--- src/rtl/cdc_edge_det_multi.sv ---
// rtl/cdc_edge_det_multi.sv - multi-channel synchronizer, debounce filter and edge/event detector
// Optional debounce filter enabled by defining CDC_EDGE_DET_FILT_EN.
module cdc_edge_det_multi #(
    parameter int CH          = 4,
    parameter int SYNC_STAGES = 2,
    parameter int FILT_CYC    = 4
) (
    input  logic              clk,
    input  logic              rst,
    input  logic [CH-1:0]     async_in,
    input  logic [2*CH-1:0]   edge_sel,
    input  logic [CH-1:0]     evt_clr,
    output logic [CH-1:0]     level_out,
    output logic [CH-1:0]     pulse_out,
    output logic [CH-1:0]     evt_sticky,
    output logic [CH-1:0]     ovf,
    output logic              evt_any
);

    if (CH < 1 || CH > 32 || SYNC_STAGES < 2 || SYNC_STAGES > 4 ||
        FILT_CYC < 1 || FILT_CYC > 255) begin : g_bad_param
        $error("cdc_edge_det_multi: parameter out of range");
    end

    logic [CH-1:0] r_sync [SYNC_STAGES];
    logic [CH-1:0] w_sync;
    logic [CH-1:0] w_lvl_nxt;
    logic [CH-1:0] w_pulse;
    logic [CH-1:0] w_sticky_nxt;
    logic [CH-1:0] w_ovf_nxt;
    logic [CH-1:0] r_level;
    logic [CH-1:0] r_pulse;
    logic [CH-1:0] r_sticky;
    logic [CH-1:0] r_ovf;
    logic          r_any;

    always_ff @(posedge clk) begin
        if (rst) begin
            for (int s = 0; s < SYNC_STAGES; s++) r_sync[s] <= '0;
        end else begin
            r_sync[0] <= async_in;
            for (int s = 1; s < SYNC_STAGES; s++) r_sync[s] <= r_sync[s-1];
        end
    end

    assign w_sync = r_sync[SYNC_STAGES-1];

`ifdef CDC_EDGE_DET_FILT_EN
    localparam int CW = $clog2(FILT_CYC + 1);
    localparam logic [CW-1:0] CNT_LAST = CW'(FILT_CYC - 1);

    logic [CW-1:0] r_cnt     [CH];
    logic [CW-1:0] w_cnt_nxt [CH];

    // Level flips only after FILT_CYC consecutive mismatching cycles; any match restarts the count.
    always_comb begin
        w_lvl_nxt = r_level;
        for (int i = 0; i < CH; i++) begin
            w_cnt_nxt[i] = '0;
            if (w_sync[i] != r_level[i]) begin
                if (r_cnt[i] == CNT_LAST) begin
                    w_lvl_nxt[i] = ~r_level[i];
                end else begin
                    w_cnt_nxt[i] = r_cnt[i] + 1'b1;
                end
            end
        end
    end

    always_ff @(posedge clk) begin
        if (rst) begin
            for (int i = 0; i < CH; i++) r_cnt[i] <= '0;
        end else begin
            r_cnt <= w_cnt_nxt;
        end
    end
`else
    assign w_lvl_nxt = w_sync;
`endif

    always_comb begin
        w_pulse = '0;
        for (int i = 0; i < CH; i++) begin
            w_pulse[i] = (w_lvl_nxt[i] & ~r_level[i] & edge_sel[2*i]) |
                         (~w_lvl_nxt[i] & r_level[i] & edge_sel[2*i+1]);
        end
    end

    // A pulse in the same cycle as a clear wins: sticky sets and ovf stays clear.
    assign w_sticky_nxt = r_pulse | (r_sticky & ~evt_clr);
    assign w_ovf_nxt    = (r_pulse & r_sticky & ~evt_clr) | (r_ovf & ~evt_clr);

    always_ff @(posedge clk) begin
        if (rst) begin
            r_level  <= '0;
            r_pulse  <= '0;
            r_sticky <= '0;
            r_ovf    <= '0;
            r_any    <= 1'b0;
        end else begin
            r_level  <= w_lvl_nxt;
            r_pulse  <= w_pulse;
            r_sticky <= w_sticky_nxt;
            r_ovf    <= w_ovf_nxt;
            r_any    <= |w_sticky_nxt;
        end
    end

    assign level_out  = r_level;
    assign pulse_out  = r_pulse;
    assign evt_sticky = r_sticky;
    assign ovf        = r_ovf;
    assign evt_any    = r_any;

endmodule

--- config.mk ---
export PLATFORM = ihp-sg13g2
export DESIGN_NAME = cdc_edge_det_multi
export DESIGN_NICKNAME = d
export VERILOG_FILES = /design/src/rtl/cdc_edge_det_multi.sv
export SDC_FILE = /design/constraint.sdc
export NUM_CORES = 1
export LEC_CHECK = 0
export ABC_AREA = 1
export ABC_CLOCK_PERIOD_IN_PS = 2100
export CAP_MARGIN = 20
export CELL_PAD_IN_SITES_DETAIL_PLACEMENT = 0
export CELL_PAD_IN_SITES_GLOBAL_PLACEMENT = 1
export CORE_AREA = 30 30 93 96
export DETAILED_ROUTE_END_ITERATION = 10
export DIE_AREA = 0 0 123 126
export DONT_BUFFER_PORTS = 1
export GPL_TIMING_DRIVEN = 0
export PLACE_DENSITY_LB_ADDON = 0.1
export SLEW_MARGIN = 20
export SYNTH_ARGS = -nofsm -noshare
export SYNTH_HDL_FRONTEND = slang
export SYNTH_SLANG_ARGS = --single-unit
export TNS_END_PERCENT = 5
--- constraint.sdc ---
create_clock -name clk -period 2.1 [get_ports clk]
set_clock_uncertainty 0.2 [all_clocks]
set_input_delay 0.105 -clock clk [delete_from_list [all_inputs] [get_ports clk]]
set_output_delay 0.105 -clock clk [all_outputs]
set_load 0.02 [all_outputs]
--- ihp-sg13g2_excerpts/config.mk ---
# Some lines of ihp-sg13g2/config.mk
# The design's config.mk overrides what is set with ?=.
export DONT_USE_CELLS += \
sg13g2_lgcp_1 \
sg13g2_sighold \
sg13g2_slgcp_1 \
sg13g2_dfrbp_2
export CORE_MARGIN ?= 17.5
export PLACE_DENSITY ?= 0.65
export MIN_ROUTING_LAYER    ?= Metal2
export MAX_ROUTING_LAYER    ?= Metal5
--- ihp-sg13g2_excerpts/tech.lef ---
# Some lines of ihp-sg13g2/lef/sg13g2_tech.lef
LAYER Metal2
  TYPE ROUTING ;
  DIRECTION VERTICAL ;
  PITCH 0.48 ;
  WIDTH 0.20 ;
END Metal2
LAYER Metal3
  TYPE ROUTING ;
  DIRECTION HORIZONTAL ;
  PITCH 0.42 ;
  WIDTH 0.20 ;
END Metal3
LAYER Metal4
  TYPE ROUTING ;
  DIRECTION VERTICAL ;
  PITCH 0.48 ;
  WIDTH 0.20 ;
END Metal4
LAYER Metal5
  TYPE ROUTING ;
  DIRECTION HORIZONTAL ;
  PITCH 0.42 ;
  WIDTH 0.20 ;
END Metal5
# Some lines of ihp-sg13g2/lef/sg13g2_stdcell.lef
SITE CoreSite
  CLASS CORE ;
  SIZE 0.48 BY 3.78 ;
END CoreSite
--- ihp-sg13g2_excerpts/setRC.tcl ---
# Some lines of ihp-sg13g2/setRC.tcl
# kohm/um and pF/um, for estimates until the routed wires are extracted.
set_layer_rc -layer Metal2 -resistance 2.53519E-03 -capacitance 1.69121E-04
set_layer_rc -layer Metal3 -resistance 1.54329E-03 -capacitance 1.82832E-04
set_layer_rc -layer Metal4 -resistance 6.31424E-04 -capacitance 1.66454E-04
set_layer_rc -layer Metal5 -resistance 6.84051E-04 -capacitance 8.57431E-05
set_wire_rc -signal -resistance 2.07259E-03 -capacitance 1.73072E-04
set_wire_rc -clock -resistance 2.48603E-03 -capacitance 1.44812E-04
--- ihp-sg13g2_excerpts/cells.lib ---
/* An excerpt, not the whole library; the values are those that the flow read. Cells: for some kinds
   of gate, the type with the most instances after synthesis (run 1). Some cells of the worst setup
   path after synthesis (run 1) are included. Delay tables are given for some arcs of that path, cut
   to the rows and columns near its slews and loads. Everything else is left out. */
/* ihp-sg13g2/lib/sg13g2_stdcell_typ_1p20V_25C.lib */
library (sg13g2_stdcell_typ_1p20V_25C) {
  delay_model : table_lookup;
  capacitive_load_unit (1,pf);
  leakage_power_unit : "1pW";
  time_unit : "1ns";
  voltage_unit : "1V";
  nom_temperature : 25;
  nom_voltage : 1.2;
  operating_conditions (sg13g2_stdcell_typ_1p20V_25C) {
    process : 1;
    temperature : 25;
    voltage : 1.2;
  }
  lu_table_template (TIMING_DELAY_7x7ds1) {
    variable_1 : input_net_transition;
    variable_2 : total_output_net_capacitance;
  }
  cell (sg13g2_a21oi_2) {
    area : 14.5152;
    cell_leakage_power : 228.946;
    pin (Y) {
      direction : "output";
      function : "!((A1*A2)+B1)";
      timing () {
        related_pin : "A1";
        timing_sense : negative_unate;
        timing_type : combinational;
        cell_fall (TIMING_DELAY_7x7ds1) {
          index_1 ("0.0186, 0.0966");
          index_2 ("0.001, 0.0468");
          values ( \
            "0.0360945, 0.133629", \
            "0.0637239, 0.17566" \
          );
        }
      }
    }
    pin (A1) {
      direction : "input";
      capacitance : 0.00581304;
    }
    pin (A2) {
      direction : "input";
      capacitance : 0.00608028;
    }
    pin (B1) {
      direction : "input";
      capacitance : 0.00564011;
    }
  }
  cell (sg13g2_dfrbpq_1) {
    area : 48.9888;
    cell_leakage_power : 510.516;
    pin (Q) {
      direction : "output";
      function : "IQ";
      timing () {
        related_pin : "CLK";
        timing_sense : non_unate;
        timing_type : rising_edge;
        cell_fall (TIMING_DELAY_7x7ds1) {
          index_1 ("0.0186, 0.0966");
          index_2 ("0.0234, 0.039");
          values ( \
            "0.209118, 0.243731", \
            "0.246853, 0.281603" \
          );
        }
      }
    }
    pin (CLK) {
      direction : "input";
      capacitance : 0.00276968;
    }
    pin (D) {
      direction : "input";
      capacitance : 0.00141962;
    }
    pin (RESET_B) {
      direction : "input";
      capacitance : 0.00508666;
    }
    ff (IQ,IQN) {
      clear : "RESET_B'";
      clocked_on : "CLK";
      next_state : "D";
    }
  }
  cell (sg13g2_nand2b_2) {
    area : 14.5152;
    pin (Y) {
      direction : "output";
      function : "!(!A_N*B)";
      timing () {
        related_pin : "A_N";
        timing_sense : positive_unate;
        timing_type : combinational;
        cell_fall (TIMING_DELAY_7x7ds1) {
          index_1 ("0.0186, 0.0966");
          index_2 ("0.001, 0.0468");
          values ( \
            "0.0842136, 0.188233", \
            "0.122387, 0.226631" \
          );
        }
      }
    }
    pin (A_N) {
      direction : "input";
      capacitance : 0.00219968;
    }
    pin (B) {
      direction : "input";
      capacitance : 0.00561566;
    }
  }
  cell (sg13g2_nor2_2) {
    area : 10.8864;
    pin (Y) {
      direction : "output";
      function : "!(A+B)";
      timing () {
        related_pin : "A";
        timing_sense : negative_unate;
        timing_type : combinational;
        cell_rise (TIMING_DELAY_7x7ds1) {
          index_1 ("0.0186, 0.0966");
          index_2 ("0.001, 0.0234, 0.039");
          values ( \
            "0.0393946, 0.106203, 0.15156", \
            "0.0627281, 0.136898, 0.183051" \
          );
        }
      }
    }
    pin (A) {
      direction : "input";
      capacitance : 0.00580332;
    }
    pin (B) {
      direction : "input";
      capacitance : 0.00560432;
    }
  }
  cell (sg13g2_nor2b_1) {
    area : 9.072;
    cell_leakage_power : 130.258;
    pin (Y) {
      direction : "output";
      function : "!(A+!B_N)";
    }
    pin (A) {
      direction : "input";
      capacitance : 0.00292348;
    }
    pin (B_N) {
      direction : "input";
      capacitance : 0.00226593;
    }
  }
}
# Word level (Yosys, flattened, before mapping)

Memories as Yosys holds them, arrays and structs flattened.
Cells that the tools add are included.

Register bits after elaboration: 17
RAM bits: 8
Output and inout port bits: 17
Logic and storage cells: 49
Memories kept: 1

Memory list:

| name   | words | width | read ports | clocked after memory_dff | write ports | RTL line | RTL |
|---|---|---|---|---|---|---|---|
| r_sync | 2     | 4     | 2          | 0                        | 2           | 25       | `logic [CH-1:0] r_sync [SYNC_STAGES];` |

Muxes and demuxes: 5
Bitwise gates (word level): 37
Reduce and logical (&&, ||, !) cells: 1

Operators with widths:

| kind               | number |
|---|---|
| AND 1 bit          | 16 |
| AND 4 bit          | 4 |
| two-way mux 4 bit  | 2 |
| NOT 1 bit          | 8 |
| bitwise OR 4 bit   | 2 |
| bitwise OR 1 bit   | 6 |
| NOT 4 bit          | 1 |
| OR reduction 4 bit | 1 |
| two-way mux 1 bit  | 3 |

# Longest topological paths before layout

Gate-level depths: netlist (run 1).

Depth after elaboration: 4
Mapped depth: 5

# Worst setup path before layout (run 1)

Ideal clock, no wire load.

Path kind: reg-to-reg
Start: register r_pulse[1] (netlist: pulse_out[1])
End: register r_any (netlist: evt_any)
Library setup time: 121 ps
Arrival: 444 ps
Required time: 1,779 ps
Slack: 1,335 ps
Cell stages (with the launch flop): 4
Buffers on the path: 0
Period minus slack after synthesis: 765 ps
Cells stage by stage: dfrbpq_1 > nand2b_2 > nor2_2 > a21oi_2

Word-level cells in the longest chain between the ends: 2

RTL lines:

| element                | RTL line | RTL |
|---|---|---|
| from (decl)            | 32       | `logic [CH-1:0] r_pulse;` |
| from (signal assigned) | 102      | `r_pulse <= w_pulse;` |
| bitwise OR 4 bit       | 90       | `assign w_sticky_nxt = r_pulse \| (r_sticky & ~evt_clr);` |
| OR reduction 4 bit     | 105      | `r_any <= \|w_sticky_nxt;` |
| to (signal assigned)   | 105      |  |
| to (decl)              | 35       | `logic r_any;` |

Every way passes these cells.
A chain may end at the register's enable or synchronous reset.

# Worst setup path in the final report (run 1)

Start: input port rst
End: register r_pulse[0] (netlist: pulse_out[0])

RTL lines:

| element     | RTL line | RTL |
|---|---|---|
| from (decl) | 9        | `input logic rst,` |

No word-level cell between the ends.

# Use of the excerpt's cells after synthesis (run 1)

Instances and area:

| cell type        | number | area (um2) |
|---|---|---|
| dfrbpq_1         | 25     | 1,224.7 |
| nor2b_1          | 11     | 99.8 |
| a21oi_2          | 5      | 72.6 |
| nand2b_2         | 3      | 43.5 |
| nor2_2           | 2      | 21.8 |
| other types (12) | 39     | 402.8 |
| total            | 85     | 1,865.2 |

# Cell delays on the worst setup path before layout (run 1)

Ideal clock, no wire load.

Path kind: reg-to-reg
Clock arrival at the launching flip-flop: 0.0000 ns

Arc by arc:

| cell type | arc    | edge in and out | slew at the input (ns) | output load (pF) | cell delay (ns) | output arrival (ns) |
|---|---|---|---|---|---|---|
| dfrbpq_1  | CLK->Q | rise->fall      | 0.0000                 | 0.0252           | 0.2040          | 0.2040 |
| nand2b_2  | A_N->Y | fall->fall      | 0.0840                 | 0.0081           | 0.1323          | 0.3364 |
| nor2_2    | A->Y   | fall->rise      | 0.0409                 | 0.0058           | 0.0607          | 0.3971 |
| a21oi_2   | A1->Y  | rise->fall      | 0.0458                 | 0.0014           | 0.0467          | 0.4438 |

Arrival: 0.4438 ns
Required time: 1.7787 ns
Slack: 1.3350 ns

==> results.md, run 1 <==
* CTS Buf Count at 5
* Post-Synthesis Cells at 85
* Post-DP HPWL at 2.53 mm
* DR vias/cell at 4.40
* Initial antenna violation count at 0
* Hold Crit Class: reg -> reg
* Final setup TNS at 0 ns
* Hold-fix buffers, CTS at 22
* WHS Path Cells at 1
* Largest net degree at the start of global routing at 9
* Remaining antenna violation count at 0
* Area growth syn-to-layout at 32.7%
* PostCTS Resize Cnt at 0
* Core area at 4010 µm²
* Tap cells at 0
* Total GRT Usage at 3.01%
* Setup slack, reg-to-reg at 0.93 ns
* Setup bufs post-CTS at 0
* Final hold vios at 0
* Top_reg_cell synth: dfrbpq_1
* Final Cycle Share at 67.7%
* Worst R2R Path Depth at 3
* Post-synth top cells: dfrbpq_1, nor2b_1, a21oi_1, a21oi_2, inv_2
* Data arrival, critical path at 1.31 ns
* R2r startpoint: level_out[0]
* First-pass GRT wire length at 4.79 mm
* Final setup vio count at 0
* Fmax at 0.703 GHz
* Die height at around 130 µm
* Worst hold start: r_sync[0][3]
* Slew HR at 90.7%
* Worst slew pin tran at approximately 0.23 ns
* Clock-pin slew on the worst setup and hold paths at 0.07 ns
* Drt initial violations at 27
* Hold Crit Endpoint: r_sync[0][7]
* Register bit total from synthesis at 25
* Vias in the first global route at 677
* # port buffers at 0
* Final WS setup at 0.678 ns
* Worst-case clock buffer depth at 2
* Row Count at 17
* Routed Wire Length at 3.17 mm
* Drt drc at 0
* H-tree depth at 2
* CP Class: in -> reg
* Syn avg cell area at 21.9 µm²
* YS warnings at 1
* Period minus WS final at between 1 and 1.5 ns
* Yosys top cell area share at 65.7%
* RSZ-0062 raised after global routing: false
* Initial Util at a little under half
* DR vias at 620
* Slew Limit Fails at 0
* Ant. Diodes at 0
* Status: finished clean
* Die footprint at between 15,000 and 20,000 µm²
* DRT Pass-1 Iters at 4
* Worst Path Required at 1.99 ns
* Clock sinks at 25
* Share of post-route cells with drive strength above 1 at 18.4%
* Fin nets at approximately 160
* Die W at 123 µm
* Root Driver: buf_2
* Cell area after synthesis at 1870 µm²
* LEAKAGE at 110 nW
* Power Density at 348 nW/µm²
* Element type at the critical path end: flop
* Ports at 35
* Grt total ovfl at 0
* Peak supply drop at 0.00194 V
* Skew-Pair Late Insertion Delay at about 0.20 ns
* TritonCTS clock tree: built
* Max-Cap Viols at 0
* Worst R2R End: pulse_out[0]
* Final RePlAce weighted congestion at approximately 0.5
* Crit Path Max Fanout at 8
* DR WL/cell at 22.5 µm
* Top cell type by total area after synthesis: dfrbpq_1
* Pre-CTS setup slack at 1.22 ns
* Hold Slack at a little under 0.07 ns
* Top cells by area, synth: dfrbpq_1, nor2b_1, a21oi_2
* Max-fanout violation count at 0
* CP startpoint kind: input pin
* Register area share after synthesis at between 60% and 70%
* Netlist cell types at 17
* Top-count cell post-synth: dfrbpq_1
==> kinds of logic (layout without fill, tap and decap cells) <==
logic type / count (synthesis) / in the layout / synth area share (%)
other: 1 / 25 / 0.389
DFF: 25 / 25 / 65.7
and+or+nand+nor: 37 / 37 / 19.6
buffers and inverters: 12 / 44 / 8.07
AOI/OAI and AO/OA: 10 / 10 / 6.32
==> metal layers <==
metal	GRT usage [%]	routed length, µm	vias to the layer above
Metal2	8.19	1980	240
Metal4	0	0	0
Metal1	-	-	380
Metal3	4.34	1190	0
Metal5	0	0	-
==> stage by stage <==
step / instance area (µm²) / util (%) / power (mW) / cells
floorplan: 2040 / - / 0.701 / 109
global placement: 2040 / 50.9 / 0.706 / 109
detailed placement: 2050 / 51.2 / 0.708 / 111
CTS: 2470 / 61.7 / 0.870 / 141
global route: 2470 / 61.7 / 0.890 / 141
finish: 2470 / 61.7 / 0.862 / 141
==> flip-flops by register name, summed over array words and instances, names as in the netlist <==
name,cells
evt_any,1
ovf,4
level_out,4
pulse_out,4
r_sync,8
evt_sticky,4
==> critical path, cell delays in order <==
cell           delay [ns]
dlygate4sd3_1        0.38
buf_8                0.10
buf_16               0.07
buf_1                0.18
a21oi_2              0.09
dlygate4sd3_1        0.37
==> area by class of cell <==
class	instances	area, µm²
fill	215	1530
clock inverter	3	16.3
inverter	9	58.1
tie	25	181
multi-input combinational	47	483
clock buffer	5	45.4
timing repair buffer	24	374
buffer	3	92.5
sequential	25	1220
==> how the worst max path moves through the flow <==
| stage | from | to | slack (ns) | depth (start not counted) |
|---|---|---|---|---|
| floorplan | pulse_out[1] | evt_any | 1.33 | 3 |
| global placement | pulse_out[1] | evt_any | 1.28 | 3 |
| detailed placement | rst | level_out[2] | 1.22 | 4 |
| CTS | rst | pulse_out[2] | 0.69 | 6 |
| global route | rst | pulse_out[0] | 0.65 | 6 |
| finish | rst | pulse_out[0] | 0.68 | 6 |
==> power breakdown <==
part	internal, mW	total [mW]	switching, mW
sequential	0.653	0.661	0.00862
clock	0.0521	0.148	0.0961
combinational	0.0324	0.0522	0.0197
total	0.737	0.862	0.124
==> layout by cell type (no fill, tap or decap) <==
cell type      synthesis  final
nor2_1                 4      4
inv_1                  4      7
buf_16                 1      1
a21oi_2                5      5
buf_1                  0      2
dlygate4sd3_1          0     22
nand2_1                2      2
dfrbpq_1              25     25
nand2_2                3      3
inv_2                  5      5
nand2b_2               3      3
buf_8                  2      2
nor3_1                 4      4
nor2_2                 2      2
nand3b_1               4      4
buf_2                  0      5
nand3_1                4      4
tiehi                  1     25
a21oi_1                5      5
nor2b_1               11     11
Note: power is estimated with default switching activity, not from simulation.
==> run 2: changes to the inputs <==
- ABC_AREA: 1 -> 0
- ABC_CLOCK_PERIOD_IN_PS: 2100 -> 1400
- clock period: 2.1 -> 1.4 ns (I/O delays scaled with it)
==> run 2 against run 1 <==
Cell count down 6.4%. First-iteration DRC count is 26% higher. Sequential power is 50% higher. Critical endpoint is now pulse_out[2]. Highest routed layer is now Metal4.
==> results.md, run 2 <==
* DR vias/cell at 4.67 (was 4.40)
* Register area share after synthesis at 69.3% (was 65.7%)
* Total GRT Usage at 3.23% (was 3.01%)
* YS warnings at 1 (unchanged)
* Power Density at 543 nW/µm² (was 348 nW/µm²)
* Final setup TNS at 0 ns (unchanged)
* Routed Wire Length at 3.42 mm (was 3.17 mm)
* DRT Pass-1 Iters at 4 (unchanged)
* Worst-case clock buffer depth at 2 (unchanged)
* LEAKAGE at 118 nW (was 110 nW)
* Final Cycle Share at a little over nine tenths
* Data arrival, critical path at 1.25 ns (was 1.31 ns)
* Peak supply drop at 0.00229 V (was 0.00194 V)
* Metal3 wire length at 1.34 mm (was 1.19 mm)
* Metal4 wire length at 57 µm (was 0 µm)
* CP startpoint: rst (unchanged)
* Max-Cap Viols at 0 (unchanged)
* Share of post-route cells with drive strength above 1 at 9.09% (was 18.4%)
* Top_reg_cell synth: dfrbpq_1 (unchanged)
* Element type at the critical path end: flop (unchanged)
* Final setup vio count at 0 (unchanged)
* Syn avg cell area at 23.3 µm² (was 21.9 µm²)
* Worst R2R End: ovf[2] (was pulse_out[0])
* Die W at 123 µm (unchanged)
* # port buffers at 0 (unchanged)
* Hold Crit Class: reg -> reg (unchanged)
* CP Capture Point: pulse_out[2] (was pulse_out[0])
* Final hold vios at 0 (unchanged)
* Post-synth top cells: dfrbpq_1, nor2b_1, a21oi_1, nand3b_1, nor2_1 (was dfrbpq_1, nor2b_1, a21oi_1, a21oi_2, inv_2)
* Ports at 35 (unchanged)
* Yosys top cell area share at 69.3% (was 65.7%)
* Setup slack, reg-to-reg at 0.18 ns (was 0.93 ns)
* DR WL/cell at 25.9 µm (was 22.5 µm)
* Metal2 Wirelength at 2.02 mm (was 1.98 mm)
* Clock-pin slew on the worst setup and hold paths at 0.07 ns (about the same)
* RSZ-0062 raised after global routing: false (unchanged)
* Final WS setup at 0.0524 ns (was 0.678 ns)
* Post-DP HPWL at 2.49 mm (was 2.53 mm)
* Crit Path Max Fanout at 8 (unchanged)
* Setup bufs post-CTS at 0 (unchanged)
* CTS Buf Count at 5 (unchanged)
* Commonest cells after routing, fill and taps aside: dfrbpq_1, tiehi, dlygate4sd3_1, nor2b_1, a21oi_1 (was dfrbpq_1, tiehi, dlygate4sd3_1, nor2b_1, inv_1)
* Netlist cell types at 11 (was 17)
* Most flops, register: r_sync (unchanged)
* Skew-Pair Late Insertion Delay at 0.21 ns (was 0.20 ns)
* Period minus WS final at between 1 and 1.5 ns
* Largest net degree at the start of global routing at 9 (unchanged)
* Drt initial violations at 34 (was 27)
* Top sig layer: Metal4 (was Metal3)
* Critical-path top delay cell: dlygate4sd3_1 (unchanged)
* Slew Limit Fails at 0 (unchanged)
* Top cell type by total area after synthesis: dfrbpq_1 (unchanged)
* Clock sinks at 25 (unchanged)
* TritonCTS clock tree: built (unchanged)
* Status: finished clean (unchanged)
* Drt drc at 0 (unchanged)
* Remaining antenna violation count at 0 (unchanged)
* Initial antenna violation count at 0 (unchanged)
* Slew HR at 93.1% (was 90.7%)
* Pre-CTS setup slack at 0.516 ns (was 1.22 ns)
* DR vias at 616 (was 620)
* Cell area after synthesis at 1770 µm² (was 1870 µm²)
* Row Count at 17 (unchanged)
* Die height at 126 µm (unchanged)
* Post-Synthesis Cells at 76 (was 85)
* Initial Util at 44.1% (was 46.5%)
* Vias in the first global route at 658 (was 677)
* Max-fanout violation count at 0 (unchanged)
* Flip-flop count of the largest register after layout at 8 (unchanged)
* Fmax at 0.742 GHz
* Grt total ovfl at 0 (unchanged)
* CP Class: in -> reg (unchanged)
* Ant. Diodes at 0 (unchanged)
* Worst slew pin tran at 0.173 ns (was 0.234 ns)
* Crit-path cells: dlygate4sd3_1, buf_4, buf_8, buf_1, a21oi_1, dlygate4sd3_1 (was dlygate4sd3_1, buf_8, buf_16, buf_1, a21oi_2, dlygate4sd3_1)
* Worst Path Required at 1.30 ns (was 1.99 ns)
* Top cells by area, synth: dfrbpq_1, nor2b_1, nand3b_1 (was dfrbpq_1, nor2b_1, a21oi_2)
* Largest stage delay, worst path at 0.39 ns (was 0.38 ns)
* Final RePlAce weighted congestion at 0.508 (was 0.515)
* CP startpoint kind: input pin (unchanged)
* First-pass GRT wire length at 5.03 mm (was 4.79 mm)
* Root Driver: buf_2 (unchanged)
* Tap cells at 0 (unchanged)
* Area growth syn-to-layout at 34.5% (was 32.7%)
* Die footprint at 15,500 µm² (unchanged)
* Worst R2R Path Depth at 3 (unchanged)
* Core area at 4010 µm² (unchanged)
* H-tree depth at 2 (unchanged)
* Top-count cell post-synth: dfrbpq_1 (unchanged)
* Register bit total from synthesis at 25 (unchanged)
* Fin nets at 149 (was 158)
* R2r startpoint: pulse_out[2] (was level_out[0])
* CP dominant cell by count: dlygate4sd3_1 (unchanged)
## run 2: final cells by class
type | instances | area [µm²]
multi-input cells | 47 | 474
plain buffers | 3 | 61.7
clock inverters | 3 | 16.3
clock buffers | 5 | 45.4
flip-flops and latches | 25 | 1220
tie cells | 25 | 181
repair buffers | 24 | 374
fillers | 202 | 1630
## run 2: layer usage
layer | vias to the layer above | track usage (%)
Metal1 | 362 | -
Metal2 | 250 | 8.78
Metal3 | 4 | 4.66
Metal4 | 0 | 0
Metal5 | - | 0
## run 2: what timing repair did
action,in CTS,in global routing
hold endpoints to repair,19,0
resized for setup,0,0
hold buffers,22,0
## run 2: through the flow
| step | instance area [µm²] | cells | hold WS, ns | power [mW] | util (%) |
|---|---|---|---|---|---|
| after floorplan | 1940 | 100 | -0.0713 | 1.04 | - |
| after global placement | 1940 | 100 | -0.0700 | 1.05 | 48.4 |
| after detailed placement | 1960 | 102 | -0.0685 | 1.05 | 48.8 |
| after CTS | 2380 | 132 | 0.0722 | 1.30 | 59.3 |
| after global routing | 2380 | 132 | 0.0823 | 1.33 | 59.3 |
| final | 2380 | 132 | 0.0699 | 1.29 | 59.3 |
## run 2: power by group
part	switching [mW]	internal [mW]	total, mW
logic	0.0245	0.0453	0.0699
clock network	0.150	0.0782	0.228
registers	0.0138	0.979	0.992
total	0.188	1.10	1.29
## run 2: worst max-delay path: cells and delay by family
family                 cells  cell delay (ns)
buffers and inverters      5             1.12
AO/OA/AOI/OAI              1             0.06
## run 2: cells by family after synthesis
logic type	after synthesis	synth area share, %
buf+inv	3	3.49
compound gates	9	4.62
flops	25	69.3
simple gates	38	22.2
other cells	1	0.411
## run 2: worst min-delay path by stage
stage / from / slack [ns] / depth (start not counted) / end
2_1_floorplan: evt_clr[0] / -0.07 / 1 / ovf[0]
3_3_place_gp: evt_clr[0] / -0.07 / 1 / ovf[0]
3_5_place_dp: evt_clr[0] / -0.07 / 1 / ovf[0]
4_1_cts: r_sync[0][2] / 0.07 / 1 / r_sync[0][6]
5_1_grt: r_sync[0][2] / 0.08 / 1 / r_sync[0][6]
6_report: r_sync[0][2] / 0.07 / 1 / r_sync[0][6]
==> run 3: changes to the inputs <==
--- a/config.mk
+++ b/config.mk
@@ -22,2 +22,2 @@
 export SYNTH_SLANG_ARGS = --single-unit
-export TNS_END_PERCENT = 5
+export TNS_END_PERCENT = 100
==> constraint.sdc (replaced) <==
create_clock -name clk -period 1.4 [get_ports clk]
set_clock_uncertainty 0.2 [all_clocks]
set_input_delay 0.21 -clock clk [delete_from_list [all_inputs] [get_ports clk]]
set_output_delay 0.21 -clock clk [all_outputs]
set_load 0.02 [all_outputs]
==> run 3 against run 2 <==
Sequential power barely moved. Non-clock buffer count fell by 2. Worst setup slack improved by 0.12 ns. Hold slack got worse by 0.030 ns. Combinational power fell by 5.2%. Register-to-register slack barely moved. Global-route usage barely moved. Sequential cell count did not move. Total power fell by 0.29%. Critical path depth fell by 3.
==> results.md, run 3 (synthesis gave the netlist of run 2 again) <==
* Final non-filler cell area at 2340 µm² (was 2380 µm²)
* CTS Buf Count at 5 (unchanged)
* CP startpoint kind: input pin (unchanged)
* Metal3 wire length at 1.34 mm (about the same)
* Clock sinks at 25 (unchanged)
* Vias in the first global route at 650 (was 658)
* Slew HR at 93.0% (was 93.1%)
* Drt drc at 0 (unchanged)
* Routed Wire Length at 3.37 mm (was 3.42 mm)
* Final WS setup at 0.177 ns (was 0.0524 ns)
* Period minus WS final at 1.22 ns (was 1.35 ns)
* Hold Crit Class: in -> reg (was reg -> reg)
* CP startpoint: evt_clr[2] (was rst)
* Largest net degree at the start of global routing at 9 (unchanged)
* Die height at 126 µm (unchanged)
* H-tree depth at 2 (unchanged)
* Post-DP HPWL at 2.49 mm (unchanged)
* First-pass GRT wire length at 4.95 mm (was 5.03 mm)
* CP Capture Point: ovf[2] (was pulse_out[2])
* Fmax at 0.818 GHz (was 0.742 GHz)
* DR WL/cell at 25.9 µm (about the same)
* Final-layout fill cell count at 203 (was 202)
* DR vias/cell at 4.63 (was 4.67)
* R2r startpoint: pulse_out[2] (unchanged)
* Data arrival, critical path at 1.12 ns (was 1.25 ns)
* PostCTS Resize Cnt at 0 (unchanged)
* Final Total Pwr at 1.29 mW (about the same)
* TritonCTS clock tree: built (unchanged)
* Worst R2R Path Depth at 3 (unchanged)
* Setup slack, reg-to-reg at 0.18 ns (about the same)
* Crit Path Max Fanout at 2 (was 8)
* Worst-case clock buffer depth at 2 (unchanged)
* Final setup vio count at 0 (unchanged)
* Grt total ovfl at 0 (unchanged)
* Fin nets at 147 (was 149)
* Clock-pin slew on the worst setup and hold paths at 0.07 ns (about the same)
* Metal2 Wirelength at 2.03 mm (was 2.02 mm)
* LEAKAGE at 119 nW (was 118 nW)
* Die W at 123 µm (unchanged)
* Die footprint at 15,500 µm² (unchanged)
* Skew-Pair Late Insertion Delay at 0.21 ns (about the same)
* CP Class: in -> reg (unchanged)
* DR vias at 602 (was 616)
* Worst slew pin tran at 0.176 ns (was 0.173 ns)
* Area growth syn-to-layout at 32.6% (was 34.5%)
* Area of the multi-input gates at 474 µm² (unchanged)
* Flip-flop count of the largest register after layout at 8 (unchanged)
* Drt initial violations at 36 (was 34)
* Ant. Diodes at 0 (unchanged)
* Register Area at 1220 µm² (unchanged)
* Core area at 4010 µm² (unchanged)
* Total GRT Usage at 3.18% (was 3.23%)
* Worst Path Required at 1.29 ns (was 1.30 ns)
* Final hold vios at 0 (unchanged)
* Status: finished clean (unchanged)
* RSZ-0062 raised after global routing: false (unchanged)
* Max-fanout violation count at 0 (unchanged)
* Root Driver: buf_2 (unchanged)
* Initial Util at 44.1% (unchanged)
* Max-Cap Viols at 0 (unchanged)
* Most flops, register: r_sync (unchanged)
* Slew Limit Fails at 0 (unchanged)
* Cell Area, Placed at 1960 µm² (unchanged)
* Pre-CTS setup slack at 0.395 ns (was 0.516 ns)
* Power Density at 549 nW/µm² (was 543 nW/µm²)
* Worst R2R End: ovf[2] (unchanged)
* Row Count at 17 (unchanged)
* Metal4 wire length at 0 µm (was 57 µm)
* Final RePlAce weighted congestion at 0.508 (unchanged)
* Tap cells at 0 (unchanged)
* DRT Pass-1 Iters at 4 (unchanged)
* Final setup TNS at 0 ns (unchanged)
* Share of post-route cells with drive strength above 1 at 9.23% (was 9.09%)
* Final Cycle Share at 87.4% (was 96.3%)
* Element type at the critical path end: flop (unchanged)
* Remaining antenna violation count at 0 (unchanged)
* Commonest cells after routing, fill and taps aside: dfrbpq_1, tiehi, dlygate4sd3_1, nor2b_1, a21oi_1 (unchanged)
* # port buffers at 0 (unchanged)
* Ports at 35 (unchanged)
* Initial antenna violation count at 0 (unchanged)
* Peak supply drop at 0.00356 V (was 0.00229 V)
==> run 3: cell type report <==
cell class	count	area share (%)
flip-flops and latches	25	52.2
plain buffers	3	2.63
repair buffers	22	14.6
multi-input cells	47	20.2
clock inverters	3	0.697
clock buffers	5	1.93
tie cells	25	7.74
==> run 3: how the worst min path moves through the flow <==
stage                  from      endpoint  slack [ns]  cells past startpoint
2_1_floorplan  r_sync[0][0]  r_sync[0][4]        0.04                      1
3_3_place_gp   r_sync[0][3]  r_sync[0][7]        0.05                      1
3_5_place_dp   r_sync[0][2]  r_sync[0][6]        0.05                      1
4_1_cts                 rst       evt_any        0.04                      3
5_1_grt                 rst       evt_any        0.03                      3
6_report                rst  r_sync[0][6]        0.04                      3
==> run 3: power breakdown <==
group          internal, mW  switching (mW)
logic                0.0423          0.0240
clock network        0.0782           0.149
registers             0.978          0.0138
==> run 3: critical path: stages <==
cell and delay [ns]:
dlygate4sd3_1 0.38, nor3_1 0.12, dlygate4sd3_1 0.40
==> run 3: repair_timing <==
| action | CTS | global route |
|---|---|---|
| hold endpoints to repair | 16 | 0 |
| hold buffers | 20 | 0 |
| setup buffers | 0 | 0 |
==> run 3: metal layers <==
layer,up-vias,part of all wire [%],track usage [%]
Metal5,-,0,0
Metal4,0,0,0
Metal3,0,40,4.68
Metal2,245,60,8.54
Metal1,357,-,-
==> run 3: through the flow <==
stage	util, %	hold slack [ns]	std cells
3_3_place_gp	48.4	0.0495	100
4_1_cts	58.5	0.0446	130
6_report	58.5	0.0400	130
5_1_grt	58.5	0.0278	130
2_1_floorplan	-	0.0450	100
3_5_place_dp	48.8	0.0524	102
